### src/rtl/glenn_timer_pkg.sv
// Shared constants for the record/transmit scheduler.
// Prescaler width is derived per instance from CLK_PER_SEC via pre_w().
package glenn_timer_pkg;

    localparam int DEF_REC_PERIOD_C = 60;
    localparam int DEF_TX_COUNT_C   = 5;

    // A 1 Hz clock still gets a 1-bit prescaler so the datapath shape never changes.
    function automatic int pre_w(input int clk_per_sec);
        return (clk_per_sec > 1) ? $clog2(clk_per_sec) : 1;
    endfunction

endpackage

### src/rtl/glenn_mod_counter.sv
// Modulo counter 0..in_Term with enable and synchronous clear.
// out_Wrap flags the enabled cycle in which the count rolls back to 0.
module glenn_mod_counter #(
    parameter int W = 8
) (
    input  logic         in_Clk,
    input  logic         in_Rst_n,
    input  logic         in_En,
    input  logic         in_Clr,
    input  logic [W-1:0] in_Term,
    output logic [W-1:0] out_Count,
    output logic         out_Wrap
);

    assign out_Wrap = in_En && (out_Count == in_Term);

    always_ff @(posedge in_Clk) begin
        if (!in_Rst_n)
            out_Count <= '0;
        else if (in_Clr)
            out_Count <= '0;
        else if (in_En)
            out_Count <= (out_Count == in_Term) ? '0 : out_Count + 1'b1;
    end

endmodule

### src/rtl/glenn_sched_timer.sv
// Record/transmit scheduler: prescaler -> seconds -> records chain,
// with runtime-loadable periods and a pending/ack handshake to the transmitter.
module glenn_sched_timer
    import glenn_timer_pkg::*;
#(
    parameter int CLK_PER_SEC    = 1,
    parameter int SEC_W          = 8,
    parameter int REC_W          = 4,
    parameter int DEF_REC_PERIOD = DEF_REC_PERIOD_C,
    parameter int DEF_TX_COUNT   = DEF_TX_COUNT_C
) (
    input  logic             in_Clk,
    input  logic             in_Rst_n,
    input  logic             in_Enable,
    input  logic             in_Clear,
    input  logic             in_Load,
    input  logic [SEC_W-1:0] in_RecPeriod,
    input  logic [REC_W-1:0] in_TxCount,
    input  logic             in_TxAck,
    output logic             out_RecordPulse,
    output logic             out_TxPulse,
    output logic             out_TxPending,
    output logic             out_TxOverrun,
    output logic             out_CfgErr,
    output logic [SEC_W-1:0] out_SecCount,
    output logic [REC_W-1:0] out_RecCount
);

    localparam int               PRE_W    = pre_w(CLK_PER_SEC);
    localparam logic [PRE_W-1:0] PRE_TERM = PRE_W'(CLK_PER_SEC - 1);

    logic [SEC_W-1:0] rec_period;
    logic [REC_W-1:0] tx_count;
    logic [PRE_W-1:0] pre_count;
    logic             tick, rec_evt, tx_evt;
    logic             load_ok, restart, flag_clr;

    assign load_ok  = in_Load && (in_RecPeriod != '0) && (in_TxCount != '0);
    assign restart  = load_ok || in_Clear;
    // A valid load restarts counting but must not drop an outstanding transmit.
    assign flag_clr = in_Clear && !load_ok;

    glenn_mod_counter #(.W(PRE_W)) u_pre (
        .in_Clk(in_Clk), .in_Rst_n(in_Rst_n), .in_En(in_Enable), .in_Clr(restart),
        .in_Term(PRE_TERM), .out_Count(pre_count), .out_Wrap(tick)
    );

    glenn_mod_counter #(.W(SEC_W)) u_sec (
        .in_Clk(in_Clk), .in_Rst_n(in_Rst_n), .in_En(tick), .in_Clr(restart),
        .in_Term(rec_period - 1'b1), .out_Count(out_SecCount), .out_Wrap(rec_evt)
    );

    glenn_mod_counter #(.W(REC_W)) u_rec (
        .in_Clk(in_Clk), .in_Rst_n(in_Rst_n), .in_En(rec_evt), .in_Clr(restart),
        .in_Term(tx_count - 1'b1), .out_Count(out_RecCount), .out_Wrap(tx_evt)
    );

    always_ff @(posedge in_Clk) begin
        if (!in_Rst_n) begin
            rec_period      <= SEC_W'(DEF_REC_PERIOD);
            tx_count        <= REC_W'(DEF_TX_COUNT);
            out_RecordPulse <= 1'b0;
            out_TxPulse     <= 1'b0;
            out_TxPending   <= 1'b0;
            out_TxOverrun   <= 1'b0;
            out_CfgErr      <= 1'b0;
        end else begin
            if (load_ok) begin
                rec_period <= in_RecPeriod;
                tx_count   <= in_TxCount;
            end
            out_CfgErr      <= in_Load && !load_ok;
            out_RecordPulse <= rec_evt && !restart;
            out_TxPulse     <= tx_evt && !restart;

            if (flag_clr) begin
                out_TxPending <= 1'b0;
                out_TxOverrun <= 1'b0;
            end else if (tx_evt && !restart) begin
                // An ack arriving with the new event counts as servicing the old one.
                out_TxPending <= 1'b1;
                if (out_TxPending && !in_TxAck)
                    out_TxOverrun <= 1'b1;
            end else if (in_TxAck) begin
                out_TxPending <= 1'b0;
            end
        end
    end

endmodule

### config.mk
export PLATFORM = asap7
export DESIGN_NAME = glenn_sched_timer
export DESIGN_NICKNAME = d
export VERILOG_FILES = /design/src/rtl/glenn_timer_pkg.sv /design/src/rtl/glenn_mod_counter.sv /design/src/rtl/glenn_sched_timer.sv
export SDC_FILE = /design/constraint.sdc
export NUM_CORES = 1
export LEC_CHECK = 0
export ABC_AREA = 1
export ABC_CLOCK_PERIOD_IN_PS = 610
export BUFFER_PORTS_ARGS = -buffer_cell BUFx2_ASAP7_75t_R
export CAP_MARGIN = 20
export CELL_PAD_IN_SITES_DETAIL_PLACEMENT = 1
export CELL_PAD_IN_SITES_GLOBAL_PLACEMENT = 1
export CORE_UTILIZATION = 48
export CORNER = TC
export DETAILED_ROUTE_END_ITERATION = 10
export PLACE_DENSITY = 0.9
export SYNTH_ARGS = -nofsm -noshare
export SYNTH_HDL_FRONTEND = slang
export SYNTH_SLANG_ARGS = --single-unit
### constraint.sdc
# times in ps, capacitances in fF
create_clock -name in_Clk -period 610 [get_ports in_Clk]
set_input_delay 61 -clock in_Clk [delete_from_list [all_inputs] [get_ports in_Clk]]
set_output_delay 61 -clock in_Clk [all_outputs]
set_load 1 [all_outputs]
==> qor.txt, run 1 <==
Post-synthesis xor/xnor area fraction: 12.6%
Per-cell routed wire length: 1.48 µm
Post-Syn Nets: 230
DP Area: 31.0 µm²
Setup TNS: 0 ps
Tot GR Track Use: 6.65%
Layout cell share with drive strength beyond 1: 38.4%
Worst-Margin Slew: 135 ps
Num CTS Buffers: 5
Adder-cell share of the synthesized area: 0%
Gate Count Post-Synth: 212
FF+latch count, synth: 29
Static Leak: 26.0 nW
Post-CTS setup buffers: 0
CTS root buf: BUFx2
Post-CTS sizing: 0
Power density over the cells: 3650 nW/µm²
Initial DRT Pass Iterations: 2
Tmin final: 325 ps
CP required: 646 ps
Clock Skew: 4.31 ps
Startpoint Class: flop
Die Area: 90.9 µm²
Final hold vios: 0
Kind of critical path: flop to flop
Top Ports: 35
Finished Layout Cells: 304
Worst-Skew Late Latency: 50 ps
Crit. End Element: flop
Register-to-register setup slack: 285 ps
GR Overflow Total: 0
Reg2Reg Depth: 11
Filler cells: 413
Final ANT Viol Nets: 0
Slew Limit Fails: 0
Largest family of logic cells by synthesized area: simple AND/OR/NAND/NOR gates
CTS tree: done
Vias in the first global route: 1770
DRT iter0 DRCs: 19
Synth area leaders: DFFHQNx1 (31%), XOR2x2 (8.8%), NAND2x1 (6.1%)
Unrepaired setup endpoints after global routing: false
First-pass GRT wire length: 761 µm
Hold Crit Class: input pin to flop
Largest net degree at the start of global routing: 19
Setup violators final: 0
Syn avg cell area: 0.129 µm²
Yosys top cell area share: 31.0%
CORE AREA: 54.7 µm²
Most common library cell in the layout ignoring fill and taps: BUFx2
HPWL Detailed: 384 µm
Cell variety after synth: 30
Placer Congestion: 0.528
Max Fclk: 3080 MHz
Number of port buffers: 34
Sink Count: 29
Reg clk slew, reported paths: 28 ps
Area Growth Syn to Fin: 15.8%
Dpl cells: 297
Worst-path fanout max: 6
Die H: 9.53 µm
Cell count of the worst hold path: 2
Via count: 1714
Sequential-to-total area share from yosys stat: 31.0%
H-tree depth: 2
Cell Area, Synth: 27.3 µm²
Post-synthesis simple-gate area fraction: 33.9%
Final net count: 268
Clk buf depth: 2
Status: completed
Most frequent cells in the layout: BUFx2 (40), INVx1 (31), DFFHQNx1 (29)
Final core occ: 57.7%
Die X: 9.53 µm
Final period util: 53.3%
Hold-fix buffers, CTS: 0
Ant diodes: 0
Finished Cell Area: 31.6 µm²
Post-Route WL: 449 µm
Floorplan row count: 27
Area leader, netlist: DFFHQNx1
YS warnings: 1
Arrival time worst endpoint: 361 ps
Slew margin rel.: 57.9%
Peak supply drop: 0.817 mV
Starting Density: 49.8%
Compound-Gate Fraction of Synth Area: 14.9%
Remaining DRCs: 0
Max Cap Violations: 0
Vias per Instance: 5.64
## logic make-up after synthesis
logic type	count (synthesis)
XOR/XNOR	21
AND/OR/NAND/NOR	83
AO/OA/AOI/OAI	39
buffers and inverters	40
flip-flops	29
## synth_stat cells, drive strengths merged
cell     n
AND2     6
AND3     3
AND4     2
AO21    16
AOI21    8
AOI211   1
BUF      3
DFFHQN  29
INV     37
NAND2   25
NAND3    8
NOR2    28
NOR3     4
OA21     5
OA211    4
OAI21    5
OR3      5
OR4      2
XNOR2    2
XOR2    19
## metrics by stage
step | worst slack [ps] | power [mW] | hold slack (ps)
2_1_floorplan | 306 | 0.0823 | 51.7
3_3_place_gp | 292 | 0.0856 | 53.6
3_5_place_dp | 284 | 0.0861 | 53.5
4_1_cts | 282 | 0.116 | 25.0
5_1_grt | 268 | 0.118 | 23.2
6_report | 285 | 0.115 | 26.4
## worst max-delay path: stages (launching register included)
cell and delay, ps:
DFFHQNx1 86, NAND2x2 34, NOR2x2 21, NAND2x2 19, NOR2x1 14, NOR2x1 14
NOR2x1 20, INVx3 15, NOR2x2 12, NAND2x2 24, NAND2x2 35, NOR2x2 14
## routing by layer
layer  wire length, µm  vias up  GRT usage [%]
M1                   -      731              -
M2                 176      904           13.3
M3                 216       60           13.2
M4                  40       19           3.63
M5                  16        0           2.40
M6                   0        0              0
M7                   0        -              0
## sequential cells by signal (all words and copies together) (netlist names)
signal and flops:
out_TxPending 1, out_TxPulse 1, u_rec.out_Count 4, tx_count 4, u_sec.out_Count 8, out_RecordPulse 1
out_CfgErr 1, rec_period 8, out_TxOverrun 1
## power by group
part	switching [mW]	total (mW)	leakage (nW)	internal, mW
clock	0.0187	0.0316	0.546	0.0129
sequential	0.00238	0.0603	6.43	0.0579
combinational	0.0133	0.0232	19.1	0.00988
total	0.0344	0.115	26.0	0.0807
## worst paths after layout
check,start,endpoint
max reg2reg,rec_period[0],u_sec.out_Count[6]
min,in_Load,out_CfgErr
max,rec_period[0],u_sec.out_Count[6]
min reg2reg,out_TxOverrun,out_TxOverrun
## layout make-up
class | count | area, µm² | area share [%]
Clock buffer | 7 | 0.554 | 1.76
Sequential cell | 29 | 8.46 | 26.8
Multi-Input combinational cell | 143 | 16.7 | 53.0
Inverter | 37 | 1.75 | 5.55
Tap cell | 54 | 1.57 | 4.99
Timing Repair Buffer | 34 | 2.48 | 7.86
Note: power is estimated with default switching activity, not from simulation.
==> inputs of run 2 (changes only) <==
--- a/config.mk
+++ b/config.mk
@@ -6,15 +6,15 @@
 export NUM_CORES = 1
 export LEC_CHECK = 0
 export ABC_AREA = 1
-export ABC_CLOCK_PERIOD_IN_PS = 610
+export ABC_CLOCK_PERIOD_IN_PS = 265
 export BUFFER_PORTS_ARGS = -buffer_cell BUFx2_ASAP7_75t_R
 export CAP_MARGIN = 20
 export CELL_PAD_IN_SITES_DETAIL_PLACEMENT = 1
 export CELL_PAD_IN_SITES_GLOBAL_PLACEMENT = 1
-export CORE_UTILIZATION = 48
+export CORE_UTILIZATION = 40
 export CORNER = TC
 export DETAILED_ROUTE_END_ITERATION = 10
-export PLACE_DENSITY = 0.9
+export PLACE_DENSITY = 0.81
 export SYNTH_ARGS = -nofsm -noshare
 export SYNTH_HDL_FRONTEND = slang
 export SYNTH_SLANG_ARGS = --single-unit
==> constraint.sdc (replaced) <==
# times in ps, capacitances in fF
create_clock -name in_Clk -period 265 [get_ports in_Clk]
set_input_delay 26.5 -clock in_Clk [delete_from_list [all_inputs] [get_ports in_Clk]]
set_output_delay 26.5 -clock in_Clk [all_outputs]
set_load 1 [all_outputs]
==> run 2 against run 1 <==
  * Sequential power increased by 130%
  * Flip-flop and latch count unchanged
  * Final cell count increased by 15%
  * The flow now finishes with violations (setup timing)
  * First-iteration DRC count decreased by 63%
  * Final area increased by 13%
  * Critical endpoint is now u_sec.out_Count[7]
  * Largest cell class unchanged
  * Sequential share of layout area decreased by 3.1 points
  * Via count increased by 10%
  * Non-clock buffer count increased by 39
  * Highest routed layer unchanged
  * Clock skew increased by 1.2 ps
  * Global-route usage decreased by 0.19 points
  * Clock power increased by 140%
  * Critical path depth unchanged
==> qor.txt, run 2 (synthesis gave the netlist of run 1 again) <==
Worst-Margin Slew: 67.2 ps (was 135 ps)
Floorplan row count: 30 (was 27)
Final Power: 0.284 mW (was 0.115 mW)
Slowest cell on the critical path: DFFHQNx2 (was DFFHQNx1)
Sink Count: 29 (unchanged)
Slew Limit Fails: 0 (unchanged)
Top Ports: 35 (unchanged)
Finished Cell Area: 35.7 µm² (was 31.6 µm²)
Max Cap Violations: 0 (unchanged)
Post-Route WL: 482 µm (was 449 µm)
Clk buf depth: 2 (unchanged)
GR Overflow Total: 0 (unchanged)
Die H: 10.3 µm (was 9.53 µm)
Peak supply drop: 1.69 mV (was 0.817 mV)
Static Leak: 32.7 nW (was 26.0 nW)
Sequential Power Share: 48.5% (was 52.4%)
Final ANT Viol Nets: 0 (unchanged)
Status: finished, violations left (was completed)
Crit path cell chain: NAND2x2 > NOR2x2 > NAND2x2 > NOR2x1 > NOR2x1 > NOR2x1 > INVx3 > NOR2x2 > NAND2x2 > NAND2x2 > NOR2x2 (unchanged)
Hold Path End: rec_period[1] (was out_CfgErr)
Num CTS Buffers: 5 (unchanged)
Vias in the first global route: 1993 (was 1770)
Reg clk slew, reported paths: 28 ps (about the same)
Top delay family on crit path: simple AND/OR/NAND/NOR gates (unchanged)
Tmin final: 302 ps (was 325 ps)
Dpl cells: 338 (was 297)
First-pass GRT wire length: 844 µm (was 761 µm)
Top flop regs: rec_period (8), u_sec.out_Count (8) (unchanged)
Final core occ: 53.8% (was 57.7%)
Kind of critical path: flop to flop (unchanged)
CORE AREA: 66.5 µm² (was 54.7 µm²)
Crit. End Element: flop (unchanged)
Area Growth Syn to Fin: 31.1% (was 15.8%)
Hold path startpoint: in_RecPeriod[1] (was in_Load)
M3 WL: 233 µm (was 216 µm)
Via count: 1887 (was 1714)
Unrepaired setup endpoints after global routing: true (was false)
Final hold vios: 0 (unchanged)
Crit Reg-Reg Endpoint: u_sec.out_Count[7] (was u_sec.out_Count[6])
Clock power frac: 27.2% (was 27.4%)
WHS: 4.55 ps (was 26.4 ps)
Sw Ratio: 29.7% (was 29.9%)
Most Frequent Cell on Critical Path: NAND2x2 (unchanged)
Final net count: 307 (was 268)
Finished Layout Cells: 350 (was 304)
Layout cell share with drive strength beyond 1: 48.6% (was 38.4%)
WL M4: 41 µm (was 40 µm)
Psw: 0.0843 mW (was 0.0344 mW)
Final setup margin: -37.4 ps (was 285 ps)
Final period util: 114% (was 53.3%)
HPWL Detailed: 410 µm (was 384 µm)
Die Area: 105 µm² (was 90.9 µm²)
Worst flop-to-flop path startpoint: rec_period[1] (was rec_period[0])
Max Fclk: 3310 MHz (was 3080 MHz)
Startpoint Class: flop (unchanged)
DP Area: 34.4 µm² (was 31.0 µm²)
Violated checks: setup timing
Slew margin rel.: 79.0% (was 57.9%)
Cell count of the worst hold path: 2 (unchanged)
Tot GR Track Use: 6.46% (was 6.65%)
Largest stage delay, worst path: 82 ps (was 86 ps)
CP required: 301 ps (was 646 ps)
Reg2Reg Depth: 11 (unchanged)
CTS tree: done (unchanged)
Power density over the cells: 7960 nW/µm² (was 3650 nW/µm²)
CTS root buf: BUFx2 (unchanged)
Arrival time worst endpoint: 338 ps (was 361 ps)
Per-cell routed wire length: 1.38 µm (was 1.48 µm)
Starting Density: 41.0% (was 49.8%)
Most frequent cells in the layout: BUFx2 (44), BUFx3 (33), INVx1 (31) (was BUFx2 (40), INVx1 (31), DFFHQNx1 (29))
Setup violators final: 16 (was 0)
Most common library cell in the layout ignoring fill and taps: BUFx2 (unchanged)
Initial DRT Pass Iterations: 2 (unchanged)
Placer Congestion: 0.535 (was 0.528)
Ant diodes: 0 (unchanged)
DRT iter0 DRCs: 7 (was 19)
Setup TNS: -519 ps (was 0 ps)
Hold Crit Class: input pin to flop (unchanged)
Wl on M2: 190 µm (was 176 µm)
H-tree depth: 2 (unchanged)
Vias per Instance: 5.39 (was 5.64)
Filler cells: 492 (was 413)
Setup WS pre-CTS: -37.3 ps (was 284 ps)
Register-to-register setup slack: -37 ps (was 285 ps)
Clock Skew: 5.54 ps (was 4.31 ps)
Worst-path fanout max: 6 (unchanged)
Die X: 10.3 µm (was 9.53 µm)
Remaining DRCs: 0 (unchanged)
Worst-Skew Late Latency: 51 ps (was 50 ps)
Largest net degree at the start of global routing: 17 (was 19)
Pint: 0.200 mW (was 0.0807 mW)
WP buf/inv: 1 (unchanged)
Combinational Power Share: 24.4% (was 20.2%)
Number of port buffers: 34 (unchanged)
-- run 2: layer usage --
layer  vias to the layer above  global-route usage (%)  part of all wire, %
M2                         989                    13.2                   39
M1                         814                       -                    -
M6                           0                       0                    0
M4                          17                    3.26                  8.5
M3                          67                    12.9                   48
M7                           -                       0                    0
M5                           0                    2.24                  3.5
-- run 2: timing repair --
action / in CTS / in global routing
endpoints found under the setup margin: 16 / 16
setup buffers: 0 / 1
endpoints found under the hold margin: 3 / 0
cloned: 0 / 0
pin swaps: 2 / 1
hold buffers: 3 / 0
resized for setup: 3 / 1
-- run 2: area by class of cell --
cell class              count  area [µm²]  share of cell area [%]
multi-input cells         143        17.1                    47.9
flip-flops and latches     29        8.47                    23.7
inverters                  37        1.75                    4.90
well taps                  60        1.75                    4.90
clock buffers               8       0.627                    1.75
repair buffers             73        6.02                    16.9
-- run 2: worst register-to-register path, delay by kind of cell (launching register included) --
| family | cells | stage delay (ps) |
|---|---|---|
| buffers and inverters | 1 | 14 |
| flip-flops | 1 | 82 |
| AND/OR/NAND/NOR | 10 | 192 |
-- run 2: worst max path at each step --
stage | startpoint | endpoint | slack [ps] | cells past startpoint
after global routing | rec_period[1] | u_sec.out_Count[4] | -50 | 11
after floorplan | rec_period[1] | u_sec.out_Count[2] | -31 | 9
final | rec_period[1] | u_sec.out_Count[7] | -37 | 11
after detailed placement | rec_period[1] | u_sec.out_Count[7] | -37 | 9
after CTS | rec_period[1] | u_sec.out_Count[7] | -38 | 9
after global placement | rec_period[1] | u_sec.out_Count[7] | -33 | 11
-- run 2: power by group through the flow --
stage          clock network (mW)  registers, mW  logic, mW
2_1_floorplan                   0          0.143     0.0464
3_3_place_gp                    0          0.143     0.0664
3_5_place_dp                    0          0.143     0.0674
4_1_cts                    0.0780          0.138     0.0699
5_1_grt                    0.0820          0.138     0.0728
6_report                   0.0772          0.138     0.0693
==> inputs of run 3 (changes only) <==
--- a/config.mk
+++ b/config.mk
@@ -11,10 +11,12 @@
 export CAP_MARGIN = 20
 export CELL_PAD_IN_SITES_DETAIL_PLACEMENT = 1
 export CELL_PAD_IN_SITES_GLOBAL_PLACEMENT = 1
-export CORE_UTILIZATION = 40
+export CORE_UTILIZATION = 41
 export CORNER = TC
 export DETAILED_ROUTE_END_ITERATION = 10
-export PLACE_DENSITY = 0.81
+export PLACE_DENSITY = 0.82
 export SYNTH_ARGS = -nofsm -noshare
 export SYNTH_HDL_FRONTEND = slang
+export SYNTH_HIERARCHICAL = 1
+export SYNTH_MINIMUM_KEEP_SIZE = 0
 export SYNTH_SLANG_ARGS = --single-unit
==> run 3 against run 2 <==
  * The run still ends with setup timing unresolved
  * Synthesized cell count up 7.1%
  * Worst setup slack lost 54 ps
  * Flip-flop and latch count increased by 1
  * Largest cell class unchanged
  * Final cell count up 7.1%
  * Critical endpoint is now u_rec/out_Count[3]
  * Global-route usage barely moved
  * Die area increased by 2.6%
==> qor.txt, run 3 <==
Status: finished, violations left (unchanged)
Violated checks: setup timing (unchanged)
Initial DRT Pass Iterations: 3 (was 2)
Slew margin rel.: 59.6% (was 79.0%)
Vias in the first global route: 2100 (was 1993)
Finished Cell Area: 38.9 µm² (was 35.7 µm²)
H-tree depth: 2 (unchanged)
WHS: 3.19 ps (was 4.55 ps)
Area Growth Syn to Fin: 34.7% (was 31.1%)
Reg2Reg Depth: 13 (was 11)
Tot GR Track Use: 6.43% (was 6.46%)
Unrepaired setup endpoints after global routing: true (unchanged)
Number of port buffers: 34 (unchanged)
Startpoint Class: flop (unchanged)
Filler cells: 502 (was 492)
Layout cell share with drive strength beyond 1: 49.5% (was 48.6%)
HPWL Detailed: 437 µm (was 410 µm)
Top flop regs: rec_period (8), u_sec/out_Count (8) (was rec_period (8), u_sec.out_Count (8))
Cell Area, Synth: 28.8 µm² (was 27.3 µm²)
Die Area: 108 µm² (was 105 µm²)
WP buf/inv: 1 (unchanged)
Setup WS pre-CTS: -97.6 ps (was -37.3 ps)
Final net count: 332 (was 307)
Worst-Skew Late Latency: 51 ps (about the same)
Worst-path fanout max: 6 (unchanged)
Peak supply drop: 2.44 mV (was 1.69 mV)
CP Depth: 13 (was 11)
Area of the multi-input gates: 18.9 µm² (was 17.1 µm²)
GR Overflow Total: 0 (unchanged)
Arrival time worst endpoint: 396 ps (was 338 ps)
Final ANT Viol Nets: 0 (unchanged)
CTS root buf: BUFx2 (unchanged)
YS warnings: 35 (was 1)
Worst-Margin Slew: 129 ps (was 67.2 ps)
CP required: 304 ps (was 301 ps)
Starting Density: 42.8% (was 41.0%)
Post-Route WL: 540 µm (was 482 µm)
Kind of critical path: flop to flop (unchanged)
Die H: 10.4 µm (was 10.3 µm)
Cell count of the worst hold path: 4 (was 2)
Setup violators final: 16 (unchanged)
Syn avg cell area: 0.127 µm² (was 0.129 µm²)
Static Leak: 36.4 nW (was 32.7 nW)
Final setup margin: -91.8 ps (was -37.4 ps)
Per-cell routed wire length: 1.44 µm (was 1.38 µm)
Power density over the cells: 9040 nW/µm² (was 7960 nW/µm²)
CTS tree: done (unchanged)
Largest net degree at the start of global routing: 15 (was 17)
Final hold vios: 0 (unchanged)
Most common library cell in the layout ignoring fill and taps: BUFx2 (unchanged)
Gate Count Post-Synth: 227 (was 212)
CORE AREA: 67.4 µm² (was 66.5 µm²)
Reg clk slew, reported paths: 32 ps (was 28 ps)
First-pass GRT wire length: 899 µm (was 844 µm)
Slew Limit Fails: 0 (unchanged)
Remaining DRCs: 0 (unchanged)
Clock Skew: 4.89 ps (was 5.54 ps)
Sink Count: 30 (was 29)
Ant diodes: 0 (unchanged)
Crit path cell chain: AND4x1 > AND3x4 > XNOR2x2 > AND2x2 > NOR2x1 > AND3x1 > AND4x2 > INVx2 > NOR2x2 > NAND2x1 > AOI21x1 > NAND2x1 > NOR2x1 (was NAND2x2 > NOR2x2 > NAND2x2 > NOR2x1 > NOR2x1 > NOR2x1 > INVx3 > NOR2x2 > NAND2x2 > NAND2x2 > NOR2x2)
Top Ports: 35 (unchanged)
Floorplan row count: 30 (unchanged)
Die X: 10.4 µm (was 10.3 µm)
Storage cell area: 8.76 µm² (was 8.47 µm²)
DP Area: 35.9 µm² (was 34.4 µm²)
Dpl cells: 355 (was 338)
Final period util: 135% (was 114%)
Hold Crit Class: input pin to flop (unchanged)
Tmin final: 357 ps (was 302 ps)
DRT iter0 DRCs: 17 (was 7)
Via count: 2036 (was 1887)
Num CTS Buffers: 5 (unchanged)
Crit. End Element: flop (unchanged)
Finished Layout Cells: 375 (was 350)
Max Cap Violations: 0 (unchanged)
Most frequent cells in the layout: BUFx2 (48), BUFx3 (34), NOR2x1 (29), DFFHQNx1 (29), INVx1 (27) (was BUFx2 (44), BUFx3 (33), INVx1 (31))
Clk buf depth: 2 (unchanged)
Max Fclk: 2800 MHz (was 3310 MHz)
Placer Congestion: 0.533 (was 0.535)
Slowest cell on the critical path: DFFHQNx1 (was DFFHQNx2)
Top delay family on crit path: simple AND/OR/NAND/NOR gates (unchanged)
Vias per Instance: 5.43 (was 5.39)
Largest stage delay, worst path: 59 ps (was 82 ps)
==> run 3: metal layers <==
| metal | global-route usage (%) | routed length, µm | share of wire [%] | vias up |
|---|---|---|---|---|
| M1 | - | - | - | 879 |
| M2 | 13.9 | 232 | 43 | 1073 |
| M3 | 13.1 | 265 | 49 | 67 |
| M4 | 1.97 | 26 | 4.8 | 17 |
| M5 | 2.13 | 15 | 2.8 | 0 |
| M6 | 0 | 0 | 0 | 0 |
| M7 | 0 | 0 | 0 | - |
==> run 3: path summary, 6_finish.rpt <==
check | start | to | slack [ps]
worst max register to register | rec_period[3] | u_rec/out_Count[3] | -92
worst min-delay path | in_TxAck | out_TxPending | 3
worst max-delay path | rec_period[3] | u_rec/out_Count[3] | -92
worst min register to register | out_TxOverrun | out_TxOverrun | 53
==> run 3: worst min-delay path, cell delays in order <==
cell     delay [ps]
BUFx2            14
NOR2x1           11
INVx1            11
AOI21x1           9
==> run 3: through the flow <==
step	utilization (%)	setup TNS (ps)	power, mW
after floorplan	-	-1316	0.201
after global placement	53.3	-1149	0.221
after detailed placement	53.3	-1235	0.222
after CTS	56.5	-1187	0.351
after global routing	57.7	-1294	0.360
final	57.7	-1124	0.351
==> run 3: layout make-up <==
class | count | area share (%)
Sequential cell | 30 | 22.6
Multi-Input combinational cell | 162 | 48.6
Clock buffer | 8 | 2.89
Timing Repair Buffer | 82 | 17.6
Tie cell | 3 | 0.338
Tap cell | 60 | 4.50
Inverter | 30 | 3.49
==> run 3: power by group <==
group / switching, mW / internal [mW] / leakage (nW)
registers: 0.00289 / 0.138 / 6.70
clock network: 0.0514 / 0.0791 / 1.50
logic: 0.0373 / 0.0426 / 28.2
total: 0.0916 / 0.259 / 36.4
==> run 3: repair_timing <==
action / 4_1_cts / 5_1_grt
endpoints found under the setup margin: 16 / 16
hold buffers: 9 / 0
gates cloned: 0 / 0
hold endpoints to repair: 8 / 0
pin swaps: 11 / 9
setup buffers: 0 / 3
resized for setup: 6 / 8
